===== src/rtl/div_pkg.sv =====
// div_pkg: state encoding, default widths and counter sizing for restoring_divider.
package div_pkg;

   localparam int DW_DEF = 16;
   localparam int VW_DEF = 8;

   typedef enum logic [1:0] {
      ST_IDLE = 2'd0,
      ST_BUSY = 2'd1,
      ST_DONE = 2'd2
   } state_t;

   // Step counter must be able to hold 0..DW.
   function automatic int cnt_width(input int dw);
      return $clog2(dw + 1);
   endfunction

endpackage


===== src/rtl/div_step.sv =====
// div_step: one combinational restoring-division step on the {P,Q} pair.
module div_step
   import div_pkg::*;
#(
   parameter int DW = DW_DEF,
   parameter int VW = VW_DEF
) (
   input  logic [VW:0]   p_i,
   input  logic [DW-1:0] q_i,
   input  logic [VW-1:0] divisor_i,
   output logic [VW:0]   p_o,
   output logic [DW-1:0] q_o
);

   logic [VW+1:0] p_sh;
   logic [VW:0]   diff;
   logic          ge;

   // Shift {P,Q} left, trial-subtract the divisor, keep the difference only if it stays non-negative.
   always_comb begin
      p_sh = {p_i, q_i[DW-1]};
      ge   = (p_sh >= {2'b00, divisor_i});
      diff = p_sh[VW:0] - {1'b0, divisor_i};
      p_o  = ge ? diff : p_sh[VW:0];
      q_o  = {q_i[DW-2:0], ge};
   end

endmodule


===== src/rtl/restoring_divider.sv =====
// restoring_divider: sequential restoring divider, one quotient bit per clock.
// en/ready window handshake: start on en rising into IDLE, result held in DONE while en stays high.
// Optional macro DIV_SIGNED_EN: two's-complement operands, magnitude core with sign fixup on the final edge.
module restoring_divider
   import div_pkg::*;
#(
   parameter int DW = DW_DEF,
   parameter int VW = VW_DEF
) (
   input  logic          clk,
   input  logic          rst,
   input  logic          en,
   input  logic [DW-1:0] Dividend,
   input  logic [VW-1:0] Divisor,
   output logic [DW-1:0] Quotient,
   output logic [VW-1:0] Remainder,
   output logic          ready,
   output logic          div_zero
);

   localparam int            CW       = cnt_width(DW);
   localparam logic [CW-1:0] LAST_CNT = CW'(DW - 1);

   state_t        state_q;
   logic [CW-1:0] cnt_q;

   logic [VW:0]   p_q;
   logic [VW:0]   p_d;
   logic [DW-1:0] q_q;
   logic [DW-1:0] q_d;
   logic [VW-1:0] dvs_q;
   logic [VW-1:0] dvd_lo_q;
   logic          dz_q;

   logic [DW-1:0] quot_q;
   logic [VW-1:0] rem_q;
   logic          ready_q;
   logic          div_zero_q;

   logic [DW-1:0] dvd_mag;
   logic [VW-1:0] dvs_mag;
   logic [DW-1:0] quot_fix;
   logic [VW-1:0] rem_fix;

`ifdef DIV_SIGNED_EN
   logic qneg_q;
   logic rneg_q;

   function automatic logic [DW-1:0] abs_dw(input logic signed [DW-1:0] x);
      return x[DW-1] ? -x : x;
   endfunction

   function automatic logic [VW-1:0] abs_vw(input logic signed [VW-1:0] x);
      return x[VW-1] ? -x : x;
   endfunction

   function automatic logic [DW-1:0] neg_dw(input logic neg, input logic [DW-1:0] x);
      return neg ? -x : x;
   endfunction

   function automatic logic [VW-1:0] neg_vw(input logic neg, input logic [VW-1:0] x);
      return neg ? -x : x;
   endfunction

   // Magnitudes feed the core; the final step's result gets the recorded signs back.
   always_comb begin
      dvd_mag  = abs_dw(Dividend);
      dvs_mag  = abs_vw(Divisor);
      quot_fix = neg_dw(qneg_q, q_d);
      rem_fix  = neg_vw(rneg_q, p_d[VW-1:0]);
   end
`else
   // Unsigned build: operands and results pass straight through.
   always_comb begin
      dvd_mag  = Dividend;
      dvs_mag  = Divisor;
      quot_fix = q_d;
      rem_fix  = p_d[VW-1:0];
   end
`endif

   div_step #(
      .DW(DW),
      .VW(VW)
   ) u_step (
      .p_i      (p_q),
      .q_i      (q_q),
      .divisor_i(dvs_q),
      .p_o      (p_d),
      .q_o      (q_d)
   );

   // Operand capture at the start edge, then one restoring step per BUSY edge.
   always_ff @(posedge clk) begin
      if (state_q == ST_IDLE && en) begin
         p_q      <= '0;
         q_q      <= dvd_mag;
         dvs_q    <= dvs_mag;
         dvd_lo_q <= Dividend[VW-1:0];
         dz_q     <= (Divisor == '0);
`ifdef DIV_SIGNED_EN
         qneg_q   <= Dividend[DW-1] ^ Divisor[VW-1];
         rneg_q   <= Dividend[DW-1];
`endif
      end else if (state_q == ST_BUSY) begin
         p_q <= p_d;
         q_q <= q_d;
      end
   end

   // Control FSM with registered results; abort on en low while BUSY, rearm on en low in DONE.
   always_ff @(posedge clk) begin
      if (rst) begin
         state_q    <= ST_IDLE;
         cnt_q      <= '0;
         quot_q     <= '0;
         rem_q      <= '0;
         ready_q    <= 1'b0;
         div_zero_q <= 1'b0;
      end else begin
         case (state_q)
            ST_IDLE: begin
               if (en) begin
                  cnt_q   <= '0;
                  ready_q <= 1'b0;
                  state_q <= ST_BUSY;
               end
            end
            ST_BUSY: begin
               if (!en) begin
                  state_q <= ST_IDLE;
               end else if (dz_q) begin
                  quot_q     <= '1;
                  rem_q      <= dvd_lo_q;
                  div_zero_q <= 1'b1;
                  ready_q    <= 1'b1;
                  state_q    <= ST_DONE;
               end else begin
                  cnt_q <= cnt_q + CW'(1);
                  if (cnt_q == LAST_CNT) begin
                     quot_q     <= quot_fix;
                     rem_q      <= rem_fix;
                     div_zero_q <= 1'b0;
                     ready_q    <= 1'b1;
                     state_q    <= ST_DONE;
                  end
               end
            end
            ST_DONE: begin
               if (!en) begin
                  ready_q <= 1'b0;
                  state_q <= ST_IDLE;
               end
            end
            default: state_q <= ST_IDLE;
         endcase
      end
   end

   assign Quotient  = quot_q;
   assign Remainder = rem_q;
   assign ready     = ready_q;
   assign div_zero  = div_zero_q;

endmodule


===== config.mk =====
export PLATFORM = asap7
export DESIGN_NAME = restoring_divider
export DESIGN_NICKNAME = d
export VERILOG_FILES = /design/src/rtl/div_pkg.sv /design/src/rtl/div_step.sv /design/src/rtl/restoring_divider.sv
export SDC_FILE = /design/constraint.sdc
export NUM_CORES = 1
export LEC_CHECK = 0
export BUFFER_PORTS_ARGS = -buffer_cell BUFx2_ASAP7_75t_R
export CORE_MARGIN = 1
export CORE_UTILIZATION = 55
export CORNER = TC
export CTS_BUF_LIST = BUFx16f_ASAP7_75t_R
export CTS_CLUSTER_SIZE = 8
export DETAILED_ROUTE_END_ITERATION = 16
export PLACE_DENSITY_LB_ADDON = 0.25
export SYNTH_ARGS = -nofsm -noshare
export SYNTH_HDL_FRONTEND = slang
export SYNTH_SLANG_ARGS = --single-unit

===== constraint.sdc =====
# times in ps, capacitances in fF
create_clock -name clk -period 360 [get_ports clk]
set_input_delay 72 -clock clk [delete_from_list [all_inputs] [get_ports clk]]
set_output_delay 72 -clock clk [all_outputs]
set_load 5 [all_outputs]

# ---- Word-level counts from Yosys, hierarchy flattened
# Cells that the tools add are included.
dict set report word_totals {
  inputBits 27
  register_bits 75
  elab_cells 59
}
dict set report op_classes {
  reduce_logical 11
  mux 25
  eq_ne 9
  order_cmp 1
  addsub 2
}
# op count
set ops {}
lappend ops {{$mux W16} 4}
lappend ops {{$mux W8} 2}
lappend ops {{$mux W5} 3}
lappend ops {{$ge A10 B8 Y1} 1}
lappend ops {{$mux W2} 5}
lappend ops {{$pmux W5 S2} 1}
lappend ops {{$mux W9} 1}
lappend ops {{$sub A9 B8 Y9} 1}
lappend ops {{$logic_not A8 Y1} 1}
lappend ops {{$ne A2 B2 Y1 const B} 4}
lappend ops {{$mux W1} 7}
lappend ops {{$pmux W2 S3} 1}
lappend ops {{$reduce_and A3 Y1} 2}
lappend ops {{$reduce_bool A2 Y1} 3}
lappend ops {{$add A5 B1 Y5 const B} 1}
lappend ops {{$eq A5 B4 Y1 const B} 1}
lappend ops {{$reduce_and A5 Y1} 1}
lappend ops {{$ne A4 B3 Y1 const B} 1}
lappend ops {{$reduce_and A4 Y1} 1}
lappend ops {{$ne A3 B2 Y1 const B} 1}
lappend ops {{$pmux W1 S3} 1}
lappend ops {{$reduce_bool A3 Y1} 1}
lappend ops {{$eq A2 B1 Y1 const B} 1}
lappend ops {{$eq A2 B2 Y1 const B} 1}
lappend ops {{2 further kinds} 2}

# ---- Depth between registers and ports, before layout
# Gate-level depths: netlist of run 1.
dict set report logic_depth {
  ltp_word 5
  mapped_depth 10
}

# ---- Modules after synthesis
# A second synthesis of run 1 with hierarchy kept.
dict set report unflattened {
  hier_cells 438
  hier_area_um2 56.658
}
# mod area_per_inst_um2 cells_each seq_area_each_um2 instances
set modules_own_cells {}
lappend modules_own_cells {restoring_divider 46.671 349 21.870 1}
lappend modules_own_cells {div_step 9.987 89 0.000 1}

# ---- Worst setup path after synthesis of run 1
# OpenSTA, ideal clock, no wires.
dict set report synth_path {
  path_type {reg2reg}
  from {reg dvs_q[0]}
  to {reg p_q[1]}
  synth_period_minus_slack_ps 334.0
  arrival_ps 328.3
  required_ps 354.2
  slack_ps 26.0
  setup_time_ps 5.8
  path_stages_with_launch 11
  cell_sequence {DFFHQNx1 > INVx1 > AND2x2 > FAx1 > MAJx2 > OA211x2 > OR3x2 > BUFx6f > AND2x4 > OA21x2 > AO21x2}
}
dict set report synth_between {
  elab_chain_cells 2
  word_cells_on_any_way 3
}
# element line_no
set synth_rtl {}
lappend synth_rtl {{start: declaration} restoring_divider.sv:31} ;# logic [VW-1:0] dvs_q;
lappend synth_rtl {{start signal: assignment} restoring_divider.sv:98} ;# dvs_q <= dvs_mag;
lappend synth_rtl {{$sub A9 B8 Y9 / $ge A10 B8 Y1 (equally long branches)} {div_step.sv:23, div_step.sv:22}}
lappend synth_rtl {{$mux W9 *} div_step.sv:24} ;# p_o = ge ? diff : p_sh[VW:0];
lappend synth_rtl {{end signal: assignment} restoring_divider.sv:106} ;# p_q <= p_d;
lappend synth_rtl {{end: declaration} restoring_divider.sv:27} ;# logic [VW:0] p_q;
# Mark *: on every way between the ends. The rest lies on a longest branch, timed or not.
# A chain may end at the register's enable or synchronous reset.

# ---- Worst setup path in the final report of run 1
dict set report layout_path {
  from {reg dvs_q[0]}
  to {reg p_q[0]}
}
# The elaborated chain is that of the path after synthesis.

==> PnR_summary.wiki, run 1 <==
{| class="wikitable"
! Metric !! Value
|-
| Worst R2R Path Depth || 9
|-
| Switch share || 0.313
|-
| Lkg Pwr || 56.5 nW
|-
| Final hold violation count || 0
|-
| Clock-pin slew of the registers on the worst-case setup and hold paths || 11 ps
|-
| Number of cells on the critical path || 9
|-
| Row count || 36
|-
| Arrival time of the worst setup path || 389 ps
|-
| Synthesized netlist cell count || 408
|-
| Fraction of registers with async set/reset || 0
|-
| Average wire length per cell after detail routing || 1.92 um
|-
| PnR worst setup slack || 11.2 ps
|-
| Clock root buffer || BUFx16f_ASAP7_75t_R
|-
| Largest cells by area after synthesis || DFFHQNx1_ASAP7_75t_R 40%, INVx1_ASAP7_75t_R 5.2%, AO221x1_ASAP7_75t_R 4.8%
|-
| Number of levels in the clock H-tree || 3
|-
| Count of boundary I/O pins || 53
|-
| Die ar. || 142 um^2
|-
| Half-perimeter wire length after placement || 750 um
|-
| Cell class contributing the biggest share of worst-path delay || simple AND/OR/NAND/NOR gates
|-
| Height of the chip || 11.9 um
|-
| Max Slew Vio Count || 0
|-
| Portion of the clock cycle consumed by the worst path in the final layout || 0.969
|-
| Leading register cell type out of synthesis || DFFHQNx1_ASAP7_75t_R
|-
| Width of the die || 11.9 um
|-
| Cts bufs inserted || 9
|-
| Routability congestion estimate from global placement || 0.563
|-
| WHS Path Cells || 2
|-
| Cell Chain, Critical Path || INVx1 -> AND2x2 -> FAx1 -> MAJx2 -> OA211x2 -> OR3x2 -> AND2x2 -> XNOR2x1 -> AO32x1
|-
| Cell type with the largest total area after synthesis || DFFHQNx1_ASAP7_75t_R
|-
| Hold Buf Count CTS || 0
|-
| Crit-path slowest cell || OR3x2_ASAP7_75t_R
|-
| Part of the total power dissipated in combinational logic || 0.304
|-
| Fin nets || 495
|-
| Total routing usage reported by global routing || 0.0934
|-
| Path category of the worst min-delay check || primary input to register
|-
| Area of the placeable core || 96.1 um^2
|-
| Clock share of power || 0.341
|-
| Wire length on M2 || 410 um
|-
| CP Class || register to register
|-
| Total overflow reported by the global router || 0
|-
| Total nets after synthesis || 436
|-
| Summed instance area of the synthesized netlist || 54.3 um^2
|-
| Clock tree from TritonCTS || built
|-
| Count of inserted antenna diode cells || 0
|-
| Register area share after synthesis || 0.403
|-
| Max-cap violations || 0
|-
| Number of buffers on the longest clock path || 2
|-
| Pin count of the biggest net entering global routing || 43
|-
| Via count of the routed design || 3820
|-
| Number of distinct library cells after synthesis || 40
|-
| Ratio of routed vias to standard cells || 7.02
|-
| Count of antenna-violating nets left after detailed routing || 0
|-
| Avg Synthesized Cell Area || 0.133 um^2
|-
| Sw power || 0.000290 W
|-
| Insertion delay of the later-clocked pin in the worst-skew pair || 48 ps
|-
| Area share of the leading cell type in the synthesized netlist || 0.403
|-
| Wire length on M3 || 503 um
|-
| Largest voltage drop on the vdd net || 5.69 mV
|-
| Outcome || finished clean
|-
| Largest incremental delay on the critical path || 55 ps
|-
| Flop and latch count out of synthesis || 75
|-
| Post-route cell area || 64.0 um^2
|-
| Place WS || 13.9 ps
|-
| Tightest Pin Transition || 103 ps
|-
| Setup TNS after final layout || 0 ps
|-
| Total Routed Length || 1050 um
|-
| Relative slew slack || 0.680
|-
| Power share of the sequential group || 0.354
|-
| Final setup violation count || 0
|-
| Port bufs || 52
|-
| Fmax || 2870 MHz
|-
| Worst Path Buf+Inv || 1
|-
| Starting utilization of the core area || 0.565
|-
| Setup repair after global routing missed its margin || no
|-
| Drt first-iter violations || 104
|-
| Total number of yosys warnings || 1
|-
| Number of global-route vias before repair || 3609
|-
| TritonRoute pass-1 iters || 4
|-
| WP data required || 400 ps
|-
| DRC violation count after routing || 0
|-
| Wire length of the first global-routing pass || 1670 um
|-
| M4 routed wirelength || 103 um
|-
| Count of clock tree sinks || 75
|-
| Critical path capture point type || register
|-
| Power density normalized to cell area || 14500 nW/um^2
|-
| Fraction of final layout cells sized beyond drive strength 1 || 0.343
|-
| Minimum clock period after layout || 349 ps
|-
| Worst setup skew after layout || 3.63 ps
|-
| Internal cell power || 0.000638 W
|-
| Most prevalent standard cell on the critical path || AND2x2_ASAP7_75t_R
|-
| Startpoint type of the worst setup path || register
|-
| Cell area after placement || 59.9 um^2
|-
| Number of inserted filler cells in the final layout || 500
|-
| Top fanout value on the critical path || 11
|-
| Area Overhead vs Synth || 17.9%
|}
[cells by family (layout without fill, tap and decap cells)]
logic type               Yosys count  in the layout  share of synthesized area
AO/OA/AOI/OAI                    135            135                      0.298
XOR/XNOR                          15             15                     0.0449
adder cells (fa/ha/maj)            6              6                     0.0159
buffers and inverters             90            154                     0.0900
flip-flops                        75             75                      0.403
AND/OR/NAND/NOR                   87             87                      0.149
[path summary, 6_finish.rpt]
check,start,endpoint,slack [ps]
setup / recovery,dvs_q[0],p_q[0],11
hold / removal,Divisor[3],dvs_q[3],47
setup reg to reg,dvs_q[0],p_q[0],11
hold reg to reg,dvd_lo_q[1],dvd_lo_q[1],52
[repair_timing]
item,in CTS,in global routing
setup buffers,0,2
gates resized for setup,0,0
setup endpoints to repair,0,1
[placed cells by master (no fill, tap or decap), types with 5 or more instances in the layout]
master / count
DFFHQNx1_ASAP7_75t_R: 75
INVx1_ASAP7_75t_R: 64
BUFx2_ASAP7_75t_R: 52
AO21x1_ASAP7_75t_R: 29
NOR2x1_ASAP7_75t_R: 21
BUFx3_ASAP7_75t_R: 20
NAND2x1_ASAP7_75t_R: 18
AO221x1_ASAP7_75t_R: 18
OA21x2_ASAP7_75t_R: 17
OA211x2_ASAP7_75t_R: 15
OAI21x1_ASAP7_75t_R: 15
AND2x2_ASAP7_75t_R: 12
AOI22x1_ASAP7_75t_R: 10
OR3x1_ASAP7_75t_R: 10
AOI21x1_ASAP7_75t_R: 10
BUFx16f_ASAP7_75t_R: 10
AND3x1_ASAP7_75t_R: 9
XNOR2x2_ASAP7_75t_R: 8
AO32x1_ASAP7_75t_R: 6
AND4x1_ASAP7_75t_R: 5
MAJx2_ASAP7_75t_R: 5
XOR2x2_ASAP7_75t_R: 5
OAI22x1_ASAP7_75t_R: 5
[worst register-to-register path: cells and delay by family (launching register included)]
| family | cells | stage delay [ps] |
|---|---|---|
| AND/OR/NAND/NOR | 3 | 113 |
| AO/OA/AOI/OAI | 2 | 76 |
| adder cells (fa/ha/maj) | 2 | 61 |
| flip-flops | 1 | 52 |
| XOR/XNOR | 1 | 22 |
| buffers and inverters | 1 | 17 |
[synthesized netlist by cell type, types with 2 or more instances]
cell type,instances
DFFHQNx1_ASAP7_75t_R,75
INVx1_ASAP7_75t_R,64
AO21x1_ASAP7_75t_R,29
NOR2x1_ASAP7_75t_R,21
BUFx2_ASAP7_75t_R,19
AO221x1_ASAP7_75t_R,18
NAND2x1_ASAP7_75t_R,18
OA21x2_ASAP7_75t_R,17
OA211x2_ASAP7_75t_R,15
OAI21x1_ASAP7_75t_R,15
AND2x2_ASAP7_75t_R,12
AOI21x1_ASAP7_75t_R,10
AOI22x1_ASAP7_75t_R,10
OR3x1_ASAP7_75t_R,10
AND3x1_ASAP7_75t_R,9
XNOR2x2_ASAP7_75t_R,8
AO32x1_ASAP7_75t_R,6
AND4x1_ASAP7_75t_R,5
MAJx2_ASAP7_75t_R,5
OAI22x1_ASAP7_75t_R,5
XOR2x2_ASAP7_75t_R,5
BUFx3_ASAP7_75t_R,4
AOI221x1_ASAP7_75t_R,3
OR2x2_ASAP7_75t_R,3
AO21x2_ASAP7_75t_R,2
AO22x1_ASAP7_75t_R,2
BUFx6f_ASAP7_75t_R,2
NAND3x1_ASAP7_75t_R,2
OR4x1_ASAP7_75t_R,2
XNOR2x1_ASAP7_75t_R,2
[metal layers]
metal / vias to the layer above / part of all wire / global-route usage
M7: - / 0 / 0
M6: 0 / 0 / 0
M5: 0 / 0.028 / 0.0194
M4: 40 / 0.098 / 0.0360
M3: 210 / 0.48 / 0.181
M2: 2050 / 0.39 / 0.221
M1: 1520 / - / -
[area by class of cell]
class / count / area [um^2] / share of cell area
timing repair buffer: 73 / 5.69 / 0.0889
tap: 72 / 2.10 / 0.0328
inverter: 65 / 2.86 / 0.0447
clock buffer: 10 / 3.21 / 0.0501
multi-input combinational: 243 / 27.5 / 0.430
sequential: 75 / 21.9 / 0.342
clock inverter: 6 / 0.758 / 0.0118
[state kept, by name (all words and copies together), names as in the netlist]
name,flops
p_q,9
dvs_q,8
cnt_q,5
ready,1
Remainder,8
state_q,2
q_q,16
Quotient,16
dz_q,1
div_zero,1
dvd_lo_q,8
[power by group through the flow]
stage | combinational [W] | sequential, W | clock [W]
finish | 0.000283 | 0.000329 | 0.000317
global route | 0.000293 | 0.000331 | 0.000327
CTS | 0.000274 | 0.000329 | 0.000318
detailed placement | 0.000272 | 0.000335 | 0
global placement | 0.000269 | 0.000334 | 0
floorplan | 0.000243 | 0.000334 | 0
[stage by stage]
step | total power [W] | instances | utilization | hold slack, ps
global route | 0.000952 | 544 | 0.666 | 46.8
floorplan | 0.000577 | 408 | - | 49.7
finish | 0.000929 | 544 | 0.666 | 47.0
global placement | 0.000604 | 526 | 0.623 | 51.2
detailed placement | 0.000607 | 526 | 0.623 | 51.8
CTS | 0.000921 | 542 | 0.664 | 45.4
Power figures use the tool's default switching activity.
==> run 2, diff against run 1 <==
- CORE_MARGIN: 1 -> 1.5
- CORE_UTILIZATION: 55 -> 45
==> run 2 against run 1 <==
Net effect: sequential share of layout area grew 0.14 points; highest routed layer unchanged; cell count grew 1.3%; clock-buffer cell count unchanged; non-clock buffer count is the same; combinational power rose by 1%; via count increased by 0.86%; flip-flop and latch count unchanged; power down 1.6%; first-iteration DRC count down 13%; hold slack got worse by 0.073 ps; critical path type unchanged.
==> PnR_summary.wiki, run 2 (synthesized netlist as in run 1, its figures left out) <==
{| class="wikitable"
! Metric !! Value
|-
| Post_cts resized || 0 (unchanged)
|-
| Placed cells || 533 (was 526)
|-
| Setup TNS after final layout || 0 ps (unchanged)
|-
| Crit-path slowest cell || DFFHQNx1_ASAP7_75t_R (was OR3x2_ASAP7_75t_R)
|-
| Power density normalized to cell area || 14300 nW/um^2 (was 14500 nW/um^2)
|-
| Non-Filler Instances || 551 (was 544)
|-
| CP Class || register to register (unchanged)
|-
| Count of inserted antenna diode cells || 0 (unchanged)
|-
| WHS Path Cells || 2 (unchanged)
|-
| Outcome || finished clean (unchanged)
|-
| Clock tree from TritonCTS || built (unchanged)
|-
| Clock root buffer || BUFx16f_ASAP7_75t_R (unchanged)
|-
| Path category of the worst min-delay check || primary input to register (unchanged)
|-
| M4 routed wirelength || 76 um (was 103 um)
|-
| Register-to-register path setup slack || 19 ps (was 11 ps)
|-
| Tightest Pin Transition || 105 ps (was 103 ps)
|-
| Largest incremental delay on the critical path || 52 ps (was 55 ps)
|-
| Cts bufs inserted || 9 (unchanged)
|-
| Fmax || 2930 MHz (was 2870 MHz)
|-
| Area Overhead vs Synth || 17.4% (was 17.9%)
|-
| Final setup violation count || 0 (unchanged)
|-
| Worst R2R Path Depth || 9 (unchanged)
|-
| Cell Chain, Critical Path || INVx1 -> AND2x2 -> FAx1 -> MAJx2 -> OA211x2 -> OR3x2 -> BUFx3 -> AO21x1 -> AO32x1 (was INVx1 -> AND2x2 -> FAx1 -> MAJx2 -> OA211x2 -> OR3x2 -> AND2x2 -> XNOR2x1 -> AO32x1)
|-
| Port bufs || 52 (unchanged)
|-
| Total power draw || 0.000913 W (was 0.000929 W)
|-
| Startpoint type of the worst setup path || register (unchanged)
|-
| Wire length on M3 || 514 um (was 503 um)
|-
| Final hold violation count || 0 (unchanged)
|-
| Width of the die || 14.0 um (was 11.9 um)
|-
| FF-to-FF Start || dvs_q[0] (unchanged)
|-
| Routability congestion estimate from global placement || 0.556 (was 0.563)
|-
| Post-route cell area || 63.7 um^2 (was 64.0 um^2)
|-
| DRC violation count after routing || 0 (unchanged)
|-
| Ratio of routed vias to standard cells || 6.99 (was 7.02)
|-
| Wire length on M2 || 471 um (was 410 um)
|-
| Largest voltage drop on the vdd net || 7.78 mV (was 5.69 mV)
|-
| Clock-pin slew of the registers on the worst-case setup and hold paths || 11 ps (about the same)
|-
| Half-perimeter wire length after placement || 813 um (was 750 um)
|-
| Critical path capture point type || register (unchanged)
|-
| Fraction of final layout cells sized beyond drive strength 1 || 0.338 (was 0.343)
|-
| TritonRoute pass-1 iters || 3 (was 4)
|-
| Portion of the clock cycle consumed by the worst path in the final layout || 0.946 (was 0.969)
|-
| Minimum clock period after layout || 341 ps (was 349 ps)
|-
| Area of the placeable core || 118 um^2 (was 96.1 um^2)
|-
| Lkg Pwr || 56.0 nW (was 56.5 nW)
|-
| Total Routed Length || 1100 um (was 1050 um)
|-
| Height of the chip || 14.0 um (was 11.9 um)
|-
| Die ar. || 195 um^2 (was 142 um^2)
|-
| Count of clock tree sinks || 75 (unchanged)
|-
| Cell class contributing the biggest share of worst-path delay || compound AO/OA/AOI/OAI gates (was simple AND/OR/NAND/NOR gates)
|-
| Number of levels in the clock H-tree || 3 (unchanged)
|-
| Max Slew Vio Count || 0 (unchanged)
|-
| Number of inserted filler cells in the final layout || 647 (was 500)
|-
| Total routing usage reported by global routing || 0.0691 (was 0.0934)
|-
| Total overflow reported by the global router || 0 (unchanged)
|-
| Starting utilization of the core area || 0.458 (was 0.565)
|-
| Number of buffers on the longest clock path || 2 (unchanged)
|-
| Pin count of the biggest net entering global routing || 43 (unchanged)
|-
| Insertion delay of the later-clocked pin in the worst-skew pair || 49 ps (was 48 ps)
|-
| Post-CTS setup repair buffer count || 0 (unchanged)
|-
| Commonest cells after routing, fill and taps aside || 75 x DFFHQNx1_ASAP7_75t_R, 66 x INVx1_ASAP7_75t_R, 52 x BUFx2_ASAP7_75t_R (was 75 x DFFHQNx1_ASAP7_75t_R, 64 x INVx1_ASAP7_75t_R, 52 x BUFx2_ASAP7_75t_R)
|-
| Worst hold endpoint || dvs_q[5] (was dvs_q[3])
|-
| Leading cell type in the layout, fill and taps excluded || DFFHQNx1_ASAP7_75t_R (unchanged)
|-
| Number of global-route vias before repair || 3542 (was 3609)
|-
| Arrival time of the worst setup path || 381 ps (was 389 ps)
|-
| Capture point of the worst reg-to-reg path || p_q[6] (was p_q[0])
|-
| Cell area after placement || 60.0 um^2 (was 59.9 um^2)
|-
| Via count of the routed design || 3853 (was 3820)
|-
| Wire length of the first global-routing pass || 1740 um (was 1670 um)
|-
| Top fanout value on the critical path || 8 (was 11)
|-
| Count of boundary I/O pins || 53 (unchanged)
|-
| Average wire length per cell after detail routing || 2.00 um (was 1.92 um)
|-
| Count of antenna-violating nets left after detailed routing || 0 (unchanged)
|-
| Relative slew slack || 0.672 (was 0.680)
|-
| WP data required || 400 ps (about the same)
|-
| Worst Path Buf+Inv || 2 (was 1)
|-
| Fin nets || 495 (unchanged)
|-
| Hold_ws || 46.9 ps (was 47.0 ps)
|-
| Row count || 40 (was 36)
|-
| Setup repair after global routing missed its margin || no (unchanged)
|-
| Drt first-iter violations || 91 (was 104)
|-
| Startpoint of the most critical hold path || Divisor[5] (was Divisor[3])
|-
| Max-cap violations || 0 (unchanged)
|-
| Hold Buf Count CTS || 0 (unchanged)
|-
| Worst setup skew after layout || 4.80 ps (was 3.63 ps)
|}
[run 2: changes by cell type in the layout (fill, tap and decap cells not counted)]
cell | before | now
INVx5_ASAP7_75t_R | 3 | 0
INVx3_ASAP7_75t_R | 1 | 0
INVx2_ASAP7_75t_R | 2 | 4
CKINVDCx5p33_ASAP7_75t_R | 1 | 0
INVx1_ASAP7_75t_R | 64 | 66
[run 2: layer usage]
metal	GRT usage	share of wire
M3	0.130	0.47
M7	0	0
M2	0.164	0.43
M5	0.0245	0.035
M6	0	0
M4	0.0192	0.069
[run 2: area by class of cell]
cell class | count | area [um^2] | share of cell area
Clock buffer | 10 | 3.21 | 0.0503
Clock inverter | 5 | 0.262 | 0.00412
Inverter | 65 | 2.86 | 0.0448
Multi-Input combinational cell | 243 | 27.5 | 0.432
Sequential cell | 75 | 21.9 | 0.343
Tap cell | 80 | 2.33 | 0.0366
Timing Repair Buffer | 73 | 5.69 | 0.0892
[run 2: worst max-delay path by stage]
stage	start	to	slack (ps)	cells after the start
5_1_grt	dvs_q[0]	Remainder[2]	9	9
3_5_place_dp	dvs_q[0]	Remainder[0]	11	9
2_1_floorplan	dvs_q[0]	p_q[1]	26	10
3_3_place_gp	dvs_q[0]	Remainder[0]	16	9
4_1_cts	dvs_q[0]	Remainder[2]	10	9
6_report	dvs_q[0]	p_q[6]	19	9
[run 2: power by group]
part	switching, W	internal (W)	total (W)
sequential	0.0000307	0.000299	0.000330
combinational	0.000143	0.000144	0.000287
clock	0.000104	0.000193	0.000297
total	0.000278	0.000636	0.000913
[run 2: per-stage QoR]
step	utilization	worst slack (ps)
2_1_floorplan	-	26.0
3_3_place_gp	0.507	16.4
3_5_place_dp	0.507	11.1
4_1_cts	0.536	10.2
5_1_grt	0.538	8.75
6_report	0.538	19.3
